$ cat src/rtl/cpu_pkg.sv
// Shared CPU front-end definitions: default widths, fetch FSM states and the
// opcode type decode uses to classify fetched instructions.
package cpu_pkg;

    localparam int CPU_ADDR_W = 16;
    localparam int CPU_INST_W = 32;

    typedef enum logic [1:0] {
        ST_IDLE  = 2'd0,
        ST_RUN   = 2'd1,
        ST_FLUSH = 2'd2
    } fetch_state_e;

    typedef enum logic [6:0] {
        OP_LOAD   = 7'b0000011,
        OP_OPIMM  = 7'b0010011,
        OP_AUIPC  = 7'b0010111,
        OP_STORE  = 7'b0100011,
        OP_OP     = 7'b0110011,
        OP_LUI    = 7'b0110111,
        OP_BRANCH = 7'b1100011,
        OP_JALR   = 7'b1100111,
        OP_JAL    = 7'b1101111
    } opcode_e;

    function automatic logic [6:0] inst_opcode(input logic [31:0] inst);
        return inst[6:0];
    endfunction

endpackage

$ cat src/rtl/fetch_fifo.sv
// Prefetch queue: in-order storage of {pc, instruction} entries with count and
// synchronous flush; push into a full queue is accepted only alongside a pop.
module fetch_fifo #(
    parameter int W     = 48,
    parameter int DEPTH = 4
) (
    input  logic                       clk,
    input  logic                       rst_n,
    input  logic                       flush,
    input  logic                       push,
    input  logic [W-1:0]               wdata,
    input  logic                       pop,
    output logic [W-1:0]               rdata,
    output logic [$clog2(DEPTH):0]     count,
    output logic                       empty
);

    localparam int PTR_W = $clog2(DEPTH);
    localparam int CNT_W = PTR_W + 1;
    localparam logic [PTR_W-1:0] PTR_ONE = {{(PTR_W-1){1'b0}}, 1'b1};

    logic [W-1:0]     mem_q [DEPTH];
    logic [W-1:0]     mem_d [DEPTH];
    logic [PTR_W-1:0] wr_ptr_q, wr_ptr_d;
    logic [PTR_W-1:0] rd_ptr_q, rd_ptr_d;
    logic [CNT_W-1:0] count_q, count_d;
    logic             full_s, empty_s, do_push_s, do_pop_s;

    assign full_s  = (count_q == CNT_W'(DEPTH));
    assign empty_s = (count_q == {CNT_W{1'b0}});

    // Pointer, count and storage update; flush overrides push and pop.
    always_comb begin
        do_pop_s  = pop & ~empty_s;
        do_push_s = push & (~full_s | do_pop_s);
        mem_d     = mem_q;
        wr_ptr_d  = wr_ptr_q;
        rd_ptr_d  = rd_ptr_q;
        count_d   = count_q;
        if (flush) begin
            wr_ptr_d = {PTR_W{1'b0}};
            rd_ptr_d = {PTR_W{1'b0}};
            count_d  = {CNT_W{1'b0}};
        end else begin
            if (do_push_s) begin
                mem_d[wr_ptr_q] = wdata;
                wr_ptr_d        = wr_ptr_q + PTR_ONE;
            end else begin
                wr_ptr_d = wr_ptr_q;
            end
            if (do_pop_s) begin
                rd_ptr_d = rd_ptr_q + PTR_ONE;
            end else begin
                rd_ptr_d = rd_ptr_q;
            end
            count_d = count_q + CNT_W'(do_push_s) - CNT_W'(do_pop_s);
        end
    end

    // Queue state registers.
    always_ff @(posedge clk or negedge rst_n) begin
        if (!rst_n) begin
            wr_ptr_q <= {PTR_W{1'b0}};
            rd_ptr_q <= {PTR_W{1'b0}};
            count_q  <= {CNT_W{1'b0}};
            for (int i = 0; i < DEPTH; i++) begin
                mem_q[i] <= {W{1'b0}};
            end
        end else begin
            wr_ptr_q <= wr_ptr_d;
            rd_ptr_q <= rd_ptr_d;
            count_q  <= count_d;
            mem_q    <= mem_d;
        end
    end

    assign rdata = empty_s ? {W{1'b0}} : mem_q[rd_ptr_q];
    assign count = count_q;
    assign empty = empty_s;

endmodule

$ cat src/rtl/fetch_unit.sv
// Instruction fetch: credit-limited request issue, one-cycle memory response
// capture into a prefetch queue, and redirect flush. FETCH_STALL_CNT_EN adds stall_cnt.
module fetch_unit
    import cpu_pkg::*;
#(
    parameter int                ADDR_W   = CPU_ADDR_W,
    parameter int                INST_W   = CPU_INST_W,
    parameter int                DEPTH    = 4,
    parameter logic [ADDR_W-1:0] RESET_PC = {ADDR_W{1'b0}}
) (
    input  logic              clk,
    input  logic              rst_n,
    output logic              imem_rd_en,
    output logic [ADDR_W-1:0] imem_addr,
    input  logic [INST_W-1:0] imem_rdata,
    input  logic              redirect_valid,
    input  logic [ADDR_W-1:0] redirect_pc,
    output logic              inst_valid,
    output logic [INST_W-1:0] inst_data,
    output logic [ADDR_W-1:0] inst_pc,
    input  logic              inst_ready
`ifdef FETCH_STALL_CNT_EN
    ,
    output logic [15:0]       stall_cnt
`endif
);

    localparam int CNT_W = $clog2(DEPTH) + 1;
    localparam int ENT_W = ADDR_W + INST_W;
    localparam logic [ADDR_W-1:0] PC_ONE = {{(ADDR_W-1){1'b0}}, 1'b1};

    fetch_state_e      state_q, state_d;
    logic [ADDR_W-1:0] pc_q, pc_d;
    logic [ADDR_W-1:0] pend_pc_q, pend_pc_d;
    logic              pend_q, pend_d;
    logic              rd_en_s, push_s, pop_s, credit_ok_s, fifo_empty_s;
    logic [CNT_W-1:0]  fifo_count_s;
    logic [CNT_W:0]    used_s;
    logic [ENT_W-1:0]  head_s;

    // A slot is reserved from request until the entry leaves the queue.
    assign used_s      = {1'b0, fifo_count_s} + {{CNT_W{1'b0}}, pend_q};
    assign credit_ok_s = (used_s < (CNT_W + 1)'(DEPTH));

    // Control FSM, request issue and fetch PC update.
    always_comb begin
        state_d   = state_q;
        pc_d      = pc_q;
        pend_d    = 1'b0;
        pend_pc_d = pend_pc_q;
        rd_en_s   = 1'b0;
        case (state_q)
            ST_IDLE:  state_d = redirect_valid ? ST_FLUSH : ST_RUN;
            ST_RUN: begin
                if (redirect_valid) begin
                    state_d = ST_FLUSH;
                end else begin
                    state_d = ST_RUN;
                    rd_en_s = credit_ok_s;
                end
            end
            ST_FLUSH: state_d = redirect_valid ? ST_FLUSH : ST_RUN;
            default:  state_d = ST_IDLE;
        endcase
        if (redirect_valid) begin
            pc_d = redirect_pc;
        end else if (rd_en_s) begin
            pc_d      = pc_q + PC_ONE;
            pend_d    = 1'b1;
            pend_pc_d = pc_q;
        end else begin
            pc_d = pc_q;
        end
    end

    // Control state registers.
    always_ff @(posedge clk or negedge rst_n) begin
        if (!rst_n) begin
            state_q   <= ST_IDLE;
            pc_q      <= RESET_PC;
            pend_q    <= 1'b0;
            pend_pc_q <= {ADDR_W{1'b0}};
        end else begin
            state_q   <= state_d;
            pc_q      <= pc_d;
            pend_q    <= pend_d;
            pend_pc_q <= pend_pc_d;
        end
    end

    // A response arriving during a redirect belongs to the abandoned path.
    assign push_s = pend_q & ~redirect_valid;
    assign pop_s  = ~fifo_empty_s & inst_ready;

    fetch_fifo #(
        .W     (ENT_W),
        .DEPTH (DEPTH)
    ) u_fifo (
        .clk   (clk),
        .rst_n (rst_n),
        .flush (redirect_valid),
        .push  (push_s),
        .wdata ({pend_pc_q, imem_rdata}),
        .pop   (pop_s),
        .rdata (head_s),
        .count (fifo_count_s),
        .empty (fifo_empty_s)
    );

    assign imem_rd_en = rd_en_s;
    assign imem_addr  = pc_q;
    assign inst_valid = ~fifo_empty_s;
    assign inst_data  = head_s[INST_W-1:0];
    assign inst_pc    = head_s[ENT_W-1:INST_W];

`ifdef FETCH_STALL_CNT_EN
    logic [15:0] stall_cnt_q, stall_cnt_d;

    // Saturating count of cycles the head waits on decode.
    always_comb begin
        stall_cnt_d = stall_cnt_q;
        if (~fifo_empty_s && !inst_ready && (stall_cnt_q != 16'hFFFF)) begin
            stall_cnt_d = stall_cnt_q + 16'd1;
        end else begin
            stall_cnt_d = stall_cnt_q;
        end
    end

    // Stall counter register.
    always_ff @(posedge clk or negedge rst_n) begin
        if (!rst_n) begin
            stall_cnt_q <= 16'h0000;
        end else begin
            stall_cnt_q <= stall_cnt_d;
        end
    end

    assign stall_cnt = stall_cnt_q;
`endif

endmodule

$ cat config.mk
export PLATFORM = ihp-sg13g2
export DESIGN_NAME = fetch_unit
export DESIGN_NICKNAME = d
export VERILOG_FILES = /design/src/rtl/cpu_pkg.sv /design/src/rtl/fetch_fifo.sv /design/src/rtl/fetch_unit.sv
export SDC_FILE = /design/constraint.sdc
export NUM_CORES = 1
export LEC_CHECK = 0
export ABC_AREA = 0
export BUFFER_PORTS_ARGS = -buffer_cell sg13g2_buf_2
export CAP_MARGIN = 20
export CORE_MARGIN = 20
export CORE_UTILIZATION = 60
export DETAILED_ROUTE_END_ITERATION = 12
export PLACE_DENSITY_LB_ADDON = 0.3
export SLEW_MARGIN = 20
export SYNTH_ARGS = -nofsm -noshare
export SYNTH_HDL_FRONTEND = slang
export SYNTH_SLANG_ARGS = --single-unit
$ cat constraint.sdc
create_clock -name clk -period 2.25 [get_ports clk]
set_input_delay 0.1125 -clock clk [delete_from_list [all_inputs] [get_ports clk]]
set_output_delay 0.1125 -clock clk [all_outputs]
set_load 0.01 [all_outputs]
# After elaboration in Yosys (flattened, before gate mapping)

Index checks and enable logic that the tools add are counted.

Memory bits (read-only): 0
Register bits: 234
Bits in latches: 0
RAM bits: 0
Memories kept: 0
Logic and storage cells: 63

Mux-type cells: 20
Divide/modulo/power cells: 0
Equality and inequality tests: 3
Bitwise operators: 10
Shift-type cells: 0
Multiply operators: 0
Add/sub/neg operators: 6
Reductions and logical operators: 9
Order comparisons: 4

Operator list:

| kind                                                                         | count |
|---|---|
| 192-bit bitwise mux                                                          | 1 |
| 48-bit two-way mux                                                           | 4 |
| 48-bit binary-select mux with 2-bit select                                   | 1 |
| 48-bit demux with 2-bit select                                               | 1 |
| 16-bit two-way mux                                                           | 2 |
| 16-bit by 1-bit adder with 16-bit output, second input constant              | 1 |
| 2-bit two-way mux                                                            | 6 |
| 3-bit greater-or-equal comparator, second input constant                     | 2 |
| 2-bit inverter with 3-bit output                                             | 2 |
| 2-bit nonzero test                                                           | 3 |
| 2-bit by 1-bit adder with 2-bit output, second input constant                | 2 |
| 3-bit by 1-bit adder with 4-bit output                                       | 1 |
| 1-bit AND                                                                    | 4 |
| 4-bit by 3-bit less-than comparator with 1-bit output, second input constant | 1 |
| 1-bit two-way mux                                                            | 4 |
| 2-bit AND reduction                                                          | 2 |
| 3-bit by 1-bit adder with 3-bit output                                       | 1 |
| 3-bit == test, second input constant                                         | 1 |
| 3-bit logical NOT                                                            | 1 |
| 3-bit by 1-bit less-than comparator with 1-bit output, second input constant | 1 |
| 3-bit two-way mux                                                            | 1 |
| 1-bit inverter                                                               | 3 |
| 3-bit OR reduction                                                           | 1 |
| 3-bit by 1-bit subtractor with 3-bit output                                  | 1 |
| other kinds (5)                                                              | 5 |

# Logic depth before layout (Yosys ltp)

Gate-level depths: netlist (run 1).

Word-level depth: 9
Gate-level depth with buffers: 9
Gate-level depth less buffers: 6

# Cells and area by module

Synthesis (run 1) repeated with hierarchy kept, for this count alone.

Cell total of the unflattened synthesis: 755
Area, all modules: 19872.9 sq um

Modules (own cells, without submodules):

| module     | cells each | area each (sq um) | seq. area each (sq um) | instances |
|---|---|---|---|---|
| fetch_fifo | 579        | 16641.7           | 9748.8                 | 1 |
| fetch_unit | 176        | 3231.2            | 1714.6                 | 1 |

# Least setup slack after synthesis (run 1)

Ideal clock, no wire load.

Path type: register to register
Start: register u_fifo.count_q[1] (netlist: u_fifo.count[1])
End: register u_fifo.mem_q[128] in the netlist's numbering
Buffers on the path: 4
Data arrival time: 1023 ps
Period minus slack after synthesis: 1145 ps
Setup time: 122 ps
Cell stages (with the launch flop): 9
Setup slack: 1105 ps
Cells stage by stage: dfrbpq_1 buf_4 or2_1 o21ai_1 buf_4 nor4_2 buf_8 buf_8 mux2_1

Word-level cells in the longest chain between the ends: 7

Ends and longest elaborated chain:

| what                                   | line                               | text |
|---|---|---|
| start: declaration                     | fetch_fifo.sv:26                   | `logic [CNT_W-1:0] count_q, count_d;` |
| start signal: assignment               | fetch_fifo.sv:65                   | `count_q <= {CNT_W{1'b0}};` |
| start signal: assignment               | fetch_fifo.sv:72                   | `count_q <= count_d;` |
| 3-bit logical NOT                      | fetch_fifo.sv:30                   | `assign empty_s = (count_q == {CNT_W{1'b0}});` |
| 1-bit inverter                         | fetch_fifo.sv:34, fetch_unit.sv:93 |  |
| 1-bit AND                              | fetch_unit.sv:93                   | `assign pop_s = ~fifo_empty_s & inst_ready;` |
| 1-bit AND                              | fetch_fifo.sv:34                   | `do_pop_s = pop & ~empty_s;` |
| 1-bit OR *                             | fetch_fifo.sv:35                   | `do_push_s = push & (~full_s \| do_pop_s);` |
| 1-bit AND *                            | fetch_fifo.sv:35                   |  |
| 2-bit AND reduction (no source line) * | --                                 |  |
| end signal: indexed assignment         | fetch_fifo.sv:67                   | `mem_q[i] <= {W{1'b0}};` |
| end signal: assignment                 | fetch_fifo.sv:73                   | `mem_q <= mem_d;` |
| end: declaration                       | fetch_fifo.sv:22                   | `logic [W-1:0] mem_q [DEPTH];` |

Mark *: on every way between the ends. The rest lies on a longest branch, timed or not.
A chain may end at the register's enable or synchronous reset.

# Worst setup path after layout (run 1)

Start: register u_fifo.count_q[1] (netlist: u_fifo.count[1])
End: output port inst_data[11]

Word-level cells in the longest chain between the ends: 2

Ends and longest elaborated chain:

| what               | line             | text |
|---|---|---|
| 3-bit logical NOT  | fetch_fifo.sv:30 |  |
| 48-bit two-way mux | fetch_fifo.sv:77 | `assign rdata = empty_s ? {W{1'b0}} : mem_q[rd_ptr_q];` |
| end: declaration   | fetch_unit.sv:19 | `output logic [INST_W-1:0] inst_data,` |

Every way passes these cells.

==> impl_metrics.yaml, run 1 <==
yosys:
  syn-num-nets: 799
  syn_area_um2: 19600
  synth_compound_area_share_pct: 2.19
  synthMuxAreaShare_pct: 28.2
  synth_cell_type_count: 31
  yosys_warnings: 1
  synthCells: 747
  synth_xor_area_share_pct: 0.445
  ys_seq_area_share_pct: 58.6
  synth_comb_area_leader: "multiplexers"
  ys.flop_type: "dfrbpq_1"
  avgSynthCellArea_um2: 26.2
  synth-simple-area-share_pct: 6.50
  yosys_register_bits: 234
die:
  core-area_um2: 32000
  start_util_pct: 61.2
  tap_cells: 0
  row_count: 47
  die_w_um: 221
  die_y_um: 221
  die_area_um2: 48700
  io_pins: 118
worst_setup_path:
  r2r_cells: 7
  crit_required_ps: 2140
  startpoint_type: "flop"
  rrSetupSlack_ps: 550
  cp.arrival_ps: 1690
  cp_max_fo: 8
  crit_type: "reg2out"
  crit_end: "inst_data[11]"
  crit_path_end_kind: "output port"
  critPathLaunch: "u_fifo.count[1]$_DFF_PN0_"
  reg2reg_to: "u_fifo.mem_q[152]$_DFFE_PN0P_"
  regToRegStartpoint: "u_fifo.count[1]$_DFF_PN0_"
routing:
  ant_nets: 0
  routed_wl_mm: 34.0
  via_count: 6636
  drt-pass1-iter-count: 5
  avgViaCountPerCell: 6.95
  wire_per_inst_um: 35.6
  drtIter0Drc: 297
  drc_errors: 0
layout:
  final_cells: 955
  layout_commonest_cell: "dfrbpq_1"
  final_cell_area_um2: 22400
  area_delta_synth_final_pct: 14.7
  fin_util_pct: 70.2
  seqCellArea_um2: 11500
  drive_above_1_share_pct: 18.2
  num-nets-final: 1006
  multiInputGateArea_um2: 7300
  num_antenna_cells: 0
  final_cell_mix: "dfrbpq_1, mux2_1, buf_2"
  nFillCells: 1282
hold_path:
  min_path_type: "in2reg"
  min_from: "redirect_valid"
pwr:
  fin_total_pwr_mw: 11.3
  power.leakage_nw: 778
  vdd_drop_max_mv: 5.40
  p_per_area_nw_per_um2: 505
sta:
  hold_ws_ps: 19.0
  hold_viol_final: 0
  finalSetupViolations: 0
  layout_setup_ws_ps: 446
  post-route-min-period_ps: 1800
  fin_tns_setup_ps: 0
  fmax_mhz: 554
  drv_fanout: 0
  fin_skew_ps: 5.75
  tightest_slew_ps: 441
  min_period_over_period_pct: 80.2
  drv_slew: 0
  relSlewSlack_pct: 82.4
  rsz0062_at_grt: "false"
clock_network:
  cts_tree: "built"
  clkTransAtPathRegs_ps: 20
  clockBufferDepth: 3
  clock_latency_ps: 290
  post_cts_resized: 0
  cts_made_buffers: 39
  cts.htree.levels: 3
  clock_sinks: 234
  cts_root_buffer: "buf_8"
grt:
  grt_use_total_pct: 9.20
  grt_pass1_vias: 7312
  grt_max_degree: 9
  antenna_found_initial: 0
  grt_pass1_wl_mm: 52.5
  overflow: 0
place:
  dpl_cell_area_um2: 20700
  io_buffers: 117
  post-place-ws_ps: 538
  gp_congestion: 0.553
  dp.cells: 911
  hpwl_mm: 25.5
run_status:
  status: "completed"
job:
  maxCapViolations: 0
## report_power, final
| group | switching (mW) | total (mW) | internal, mW |
|---|---|---|---|
| sequential | 0.273 | 6.69 | 6.42 |
| clock | 1.21 | 3.63 | 2.42 |
| combinational | 0.373 | 1.02 | 0.645 |
| total | 1.86 | 11.3 | 9.48 |
## cell usage after synthesis, types with 13 or more instances
cell | number | area share (%)
mux4_1 | 48 | 9.3
dfrbpq_1 | 234 | 59
buf_8 | 13 | 1.6
o21ai_1 | 23 | 1.1
nand2_1 | 20 | 0.74
buf_2 | 24 | 1.1
mux2_1 | 203 | 19
buf_1 | 19 | 0.70
and2_1 | 48 | 2.2
nor2_1 | 18 | 0.67
nand3_1 | 16 | 0.74
## repair_timing
item / CTS / global route
hold buffers: 2 / 0
endpoints found under the hold margin: 2 / 0
setup buffers: 0 / 0
## layer usage
layer   vias up  wire (um)  GRT usage [%]
Metal5        -          0              0
Metal4        0        451          0.146
Metal3       90      15200           14.8
Metal2     3183      18400           22.7
Metal1     3363          -              -
## cells by family after synthesis
group / after synthesis
multiplexers: 251
AND/OR/NAND/NOR: 138
flip-flops: 234
buffers and inverters: 73
XOR/XNOR: 6
AO/OA/AOI/OAI: 45
## layout make-up
cell class,count,area share [%]
Clock buffer,42,7.61
Inverter,12,0.315
Multi-Input combinational cell,440,32.5
Sequential cell,234,51.1
Timing Repair Buffer,227,8.49
## critical path, cell delays in order (launching register included)
cell,delay [ps]
dfrbpq_1,250
or2_1,130
nor2_1,40
inv_1,180
buf_1,240
buf_1,170
buf_1,180
and2_1,130
buf_2,90
## worst min-delay path by stage
stage	to	slack [ps]	cells past startpoint
floorplan	imem_addr[0]$_DFFE_PN0P_	210	0
global placement	state_q[1]$_DFF_PN0_	270	1
detailed placement	state_q[1]$_DFF_PN0_	290	1
CTS	u_fifo.rd_ptr_q[1]$_DFFE_PN0P_	5	2
global route	u_fifo.rd_ptr_q[0]$_DFFE_PN0P_	7	2
finish	u_fifo.rd_ptr_q[1]$_DFFE_PN0P_	20	2
## state kept, by name, indices dropped and copies added, names as in the netlist
signal / cells
u_fifo.mem_q: 192
imem_addr: 16
pend_pc_q: 16
u_fifo.count: 3
state_q: 2
u_fifo.rd_ptr_q: 2
u_fifo.wr_ptr_q: 2
pend_q: 1
No activity file was read; power rests on OpenSTA's default activity.
==> inputs of run 2 (changes only) <==
--- a/config.mk
+++ b/config.mk
@@ -9,7 +9,7 @@
 export BUFFER_PORTS_ARGS = -buffer_cell sg13g2_buf_2
 export CAP_MARGIN = 20
 export CORE_MARGIN = 20
-export CORE_UTILIZATION = 60
+export CORE_UTILIZATION = 58
 export DETAILED_ROUTE_END_ITERATION = 12
 export PLACE_DENSITY_LB_ADDON = 0.3
 export SLEW_MARGIN = 20
==> constraint.sdc (replaced) <==
create_clock -name clk -period 1.8 [get_ports clk]
set_input_delay 0.09 -clock clk [delete_from_list [all_inputs] [get_ports clk]]
set_output_delay 0.09 -clock clk [all_outputs]
set_load 0.01 [all_outputs]
==> run 2 against run 1 <==
Flip-flop and latch count stayed put. Combinational power rose by 27%. Hold slack better by 2.6 ps. Setup slack got worse by 290 ps. Non-clock buffer count is 25 higher. Critical endpoint is now u_fifo.mem_q[54]$_DFFE_PN0P_.
==> impl_metrics.yaml, run 2 (synthesis gave the netlist of run 1 again) <==
sta:
  tightest_slew_ps: 463
  post-route-min-period_ps: 1640
  fin_skew_ps: 6.56
  fmax_mhz: 608
  relSlewSlack_pct: 81.5
  min_period_over_period_pct: 91.4
  fin_tns_setup_ps: 0
  rsz0062_at_grt: "false"
  drv_fanout: 0
  hold_viol_final: 0
  finalSetupViolations: 0
  drv_slew: 0
die:
  die_y_um: 224
  row_count: 47
  die_area_um2: 50000
  core-area_um2: 32600
  io_pins: 118
  start_util_pct: 60.1
  tap_cells: 0
  die_w_um: 224
layout:
  num_antenna_cells: 0
  layout_commonest_cell: "dfrbpq_1"
  largest_register_ffs: 192
  drive_above_1_share_pct: 19.8
  nFillCells: 1291
  area_delta_synth_final_pct: 16.7
  num-nets-final: 1031
  final_cell_mix: "dfrbpq_1, mux2_1, buf_2"
  regMostFlops: "u_fifo.mem_q"
clock_network:
  clock_sinks: 234
  cts_tree: "built"
  clockBufferDepth: 3
  cts_root_buffer: "buf_8"
  clkTransAtPathRegs_ps: 30
  cts_made_buffers: 39
  clock_latency_ps: 290
  cts_setup_buffers: 0
  cts.htree.levels: 3
grt:
  grt_pass1_wl_mm: 54.3
  overflow: 0
  grt_use_total_pct: 9.11
  grt_max_degree: 9
  antenna_found_initial: 0
  grt_pass1_vias: 7484
routing:
  drt-pass1-iter-count: 4
  ant_nets: 0
  via_count: 6804
  drc_errors: 0
  routed_wl_mm: 34.8
  drtIter0Drc: 299
  wire_per_inst_um: 35.5
  avgViaCountPerCell: 6.94
worst_setup_path:
  rrSetupSlack_ps: 160
  cp_max_fo: 8
  r2r_cells: 7
  crit_required_ps: 1960
  crit_path_max_incr_delay_ps: 370
  crit_path_end_kind: "flop"
  crit_type: "reg2reg"
  regToRegStartpoint: "u_fifo.count[1]$_DFF_PN0_"
  cp_common_cell: "buf_2"
  cp.arrival_ps: 1810
  path_cells: "or2_1 > o21ai_1 > nor3_2 > nand2_2 > buf_2 > buf_2 > mux2_1"
  reg2reg_to: "u_fifo.mem_q[54]$_DFFE_PN0P_"
  startpoint_type: "flop"
  crit_slowest_cell: "o21ai_1"
place:
  io_buffers: 117
  hpwl_mm: 25.7
  gp_congestion: 0.551
hold_path:
  min_path_type: "in2reg"
  holdPathEnd: "u_fifo.mem_q[148]$_DFFE_PN0P_"
  min_from: "imem_rdata[4]"
  min_path_cells: 2
pwr:
  p_per_area_nw_per_um2: 621
  vdd_drop_max_mv: 4.71
  power.leakage_nw: 803
  fin_total_pwr_mw: 14.2
run_status:
  status: "completed"
job:
  maxCapViolations: 0
run 2: changes by cell type in the layout (fill, tap and decap cells not counted), sizes merged:
| cell | change |
|---|---|
| buf | +9 |
| dlygate4sd3 | +16 |
run 2: how the worst max path moves through the flow:
stage	start	end	slack, ps	cells past startpoint
CTS	u_fifo.count[1]$_DFF_PN0_	inst_data[17]	110	7
floorplan	u_fifo.count[1]$_DFF_PN0_	u_fifo.mem_q[128]$_DFFE_PN0P_	650	8
global placement	u_fifo.count[1]$_DFF_PN0_	u_fifo.mem_q[54]$_DFFE_PN0P_	270	7
global route	u_fifo.count[1]$_DFF_PN0_	u_fifo.mem_q[54]$_DFFE_PN0P_	40	7
finish	u_fifo.count[1]$_DFF_PN0_	u_fifo.mem_q[54]$_DFFE_PN0P_	160	7
detailed placement	u_fifo.count[1]$_DFF_PN0_	u_fifo.mem_q[54]$_DFFE_PN0P_	170	7
run 2: per-layer routing:
metal | track usage [%] | wire [um]
Metal2 | 22.7 | 18500
Metal5 | 0 | 0
Metal3 | 14.6 | 15700
Metal4 | 0.0522 | 585
run 2: per-stage QoR:
step / cells / setup slack, ps / hold WS [ps] / cell area (um^2) / utilization [%]
2_1_floorplan: 747 / 655 / 187 / 19600 / -
3_3_place_gp: 920 / 269 / 266 / 20800 / 64.0
3_5_place_dp: 920 / 174 / 277 / 20800 / 64.0
4_1_cts: 977 / 114 / 3.72 / 22800 / 70.0
5_1_grt: 980 / 35.7 / 1.98 / 22800 / 70.1
6_report: 980 / 155 / 21.7 / 22800 / 70.1
run 2: worst max-delay path: cells and delay by family, from the launching register on:
kind / cells / cell delay [ps]
compound gates: 1 / 370
simple gates: 3 / 390
buf+inv: 2 / 330
mux: 1 / 190
flops: 1 / 240
run 2: power by group:
part / total [mW] / switching [mW] / internal [mW]
sequential: 8.36 / 0.339 / 8.02
combinational: 1.30 / 0.471 / 0.828
clock: 4.53 / 1.51 / 3.02
run 2: layout make-up:
class	count	area, um^2	share of cell area (%)
clock buffers	42	1710	7.48
multi-input cells	440	7300	32.0
inverters	12	70.8	0.310
repair buffers	252	2300	10.1
flip-flops and latches	234	11500	50.2
run 2: repair_timing:
| action | CTS | global route |
|---|---|---|
| setup endpoints to repair | 0 | 4 |
| hold endpoints to repair | 19 | 3 |
| hold buffers | 15 | 3 |
| resized for setup | 0 | 1 |
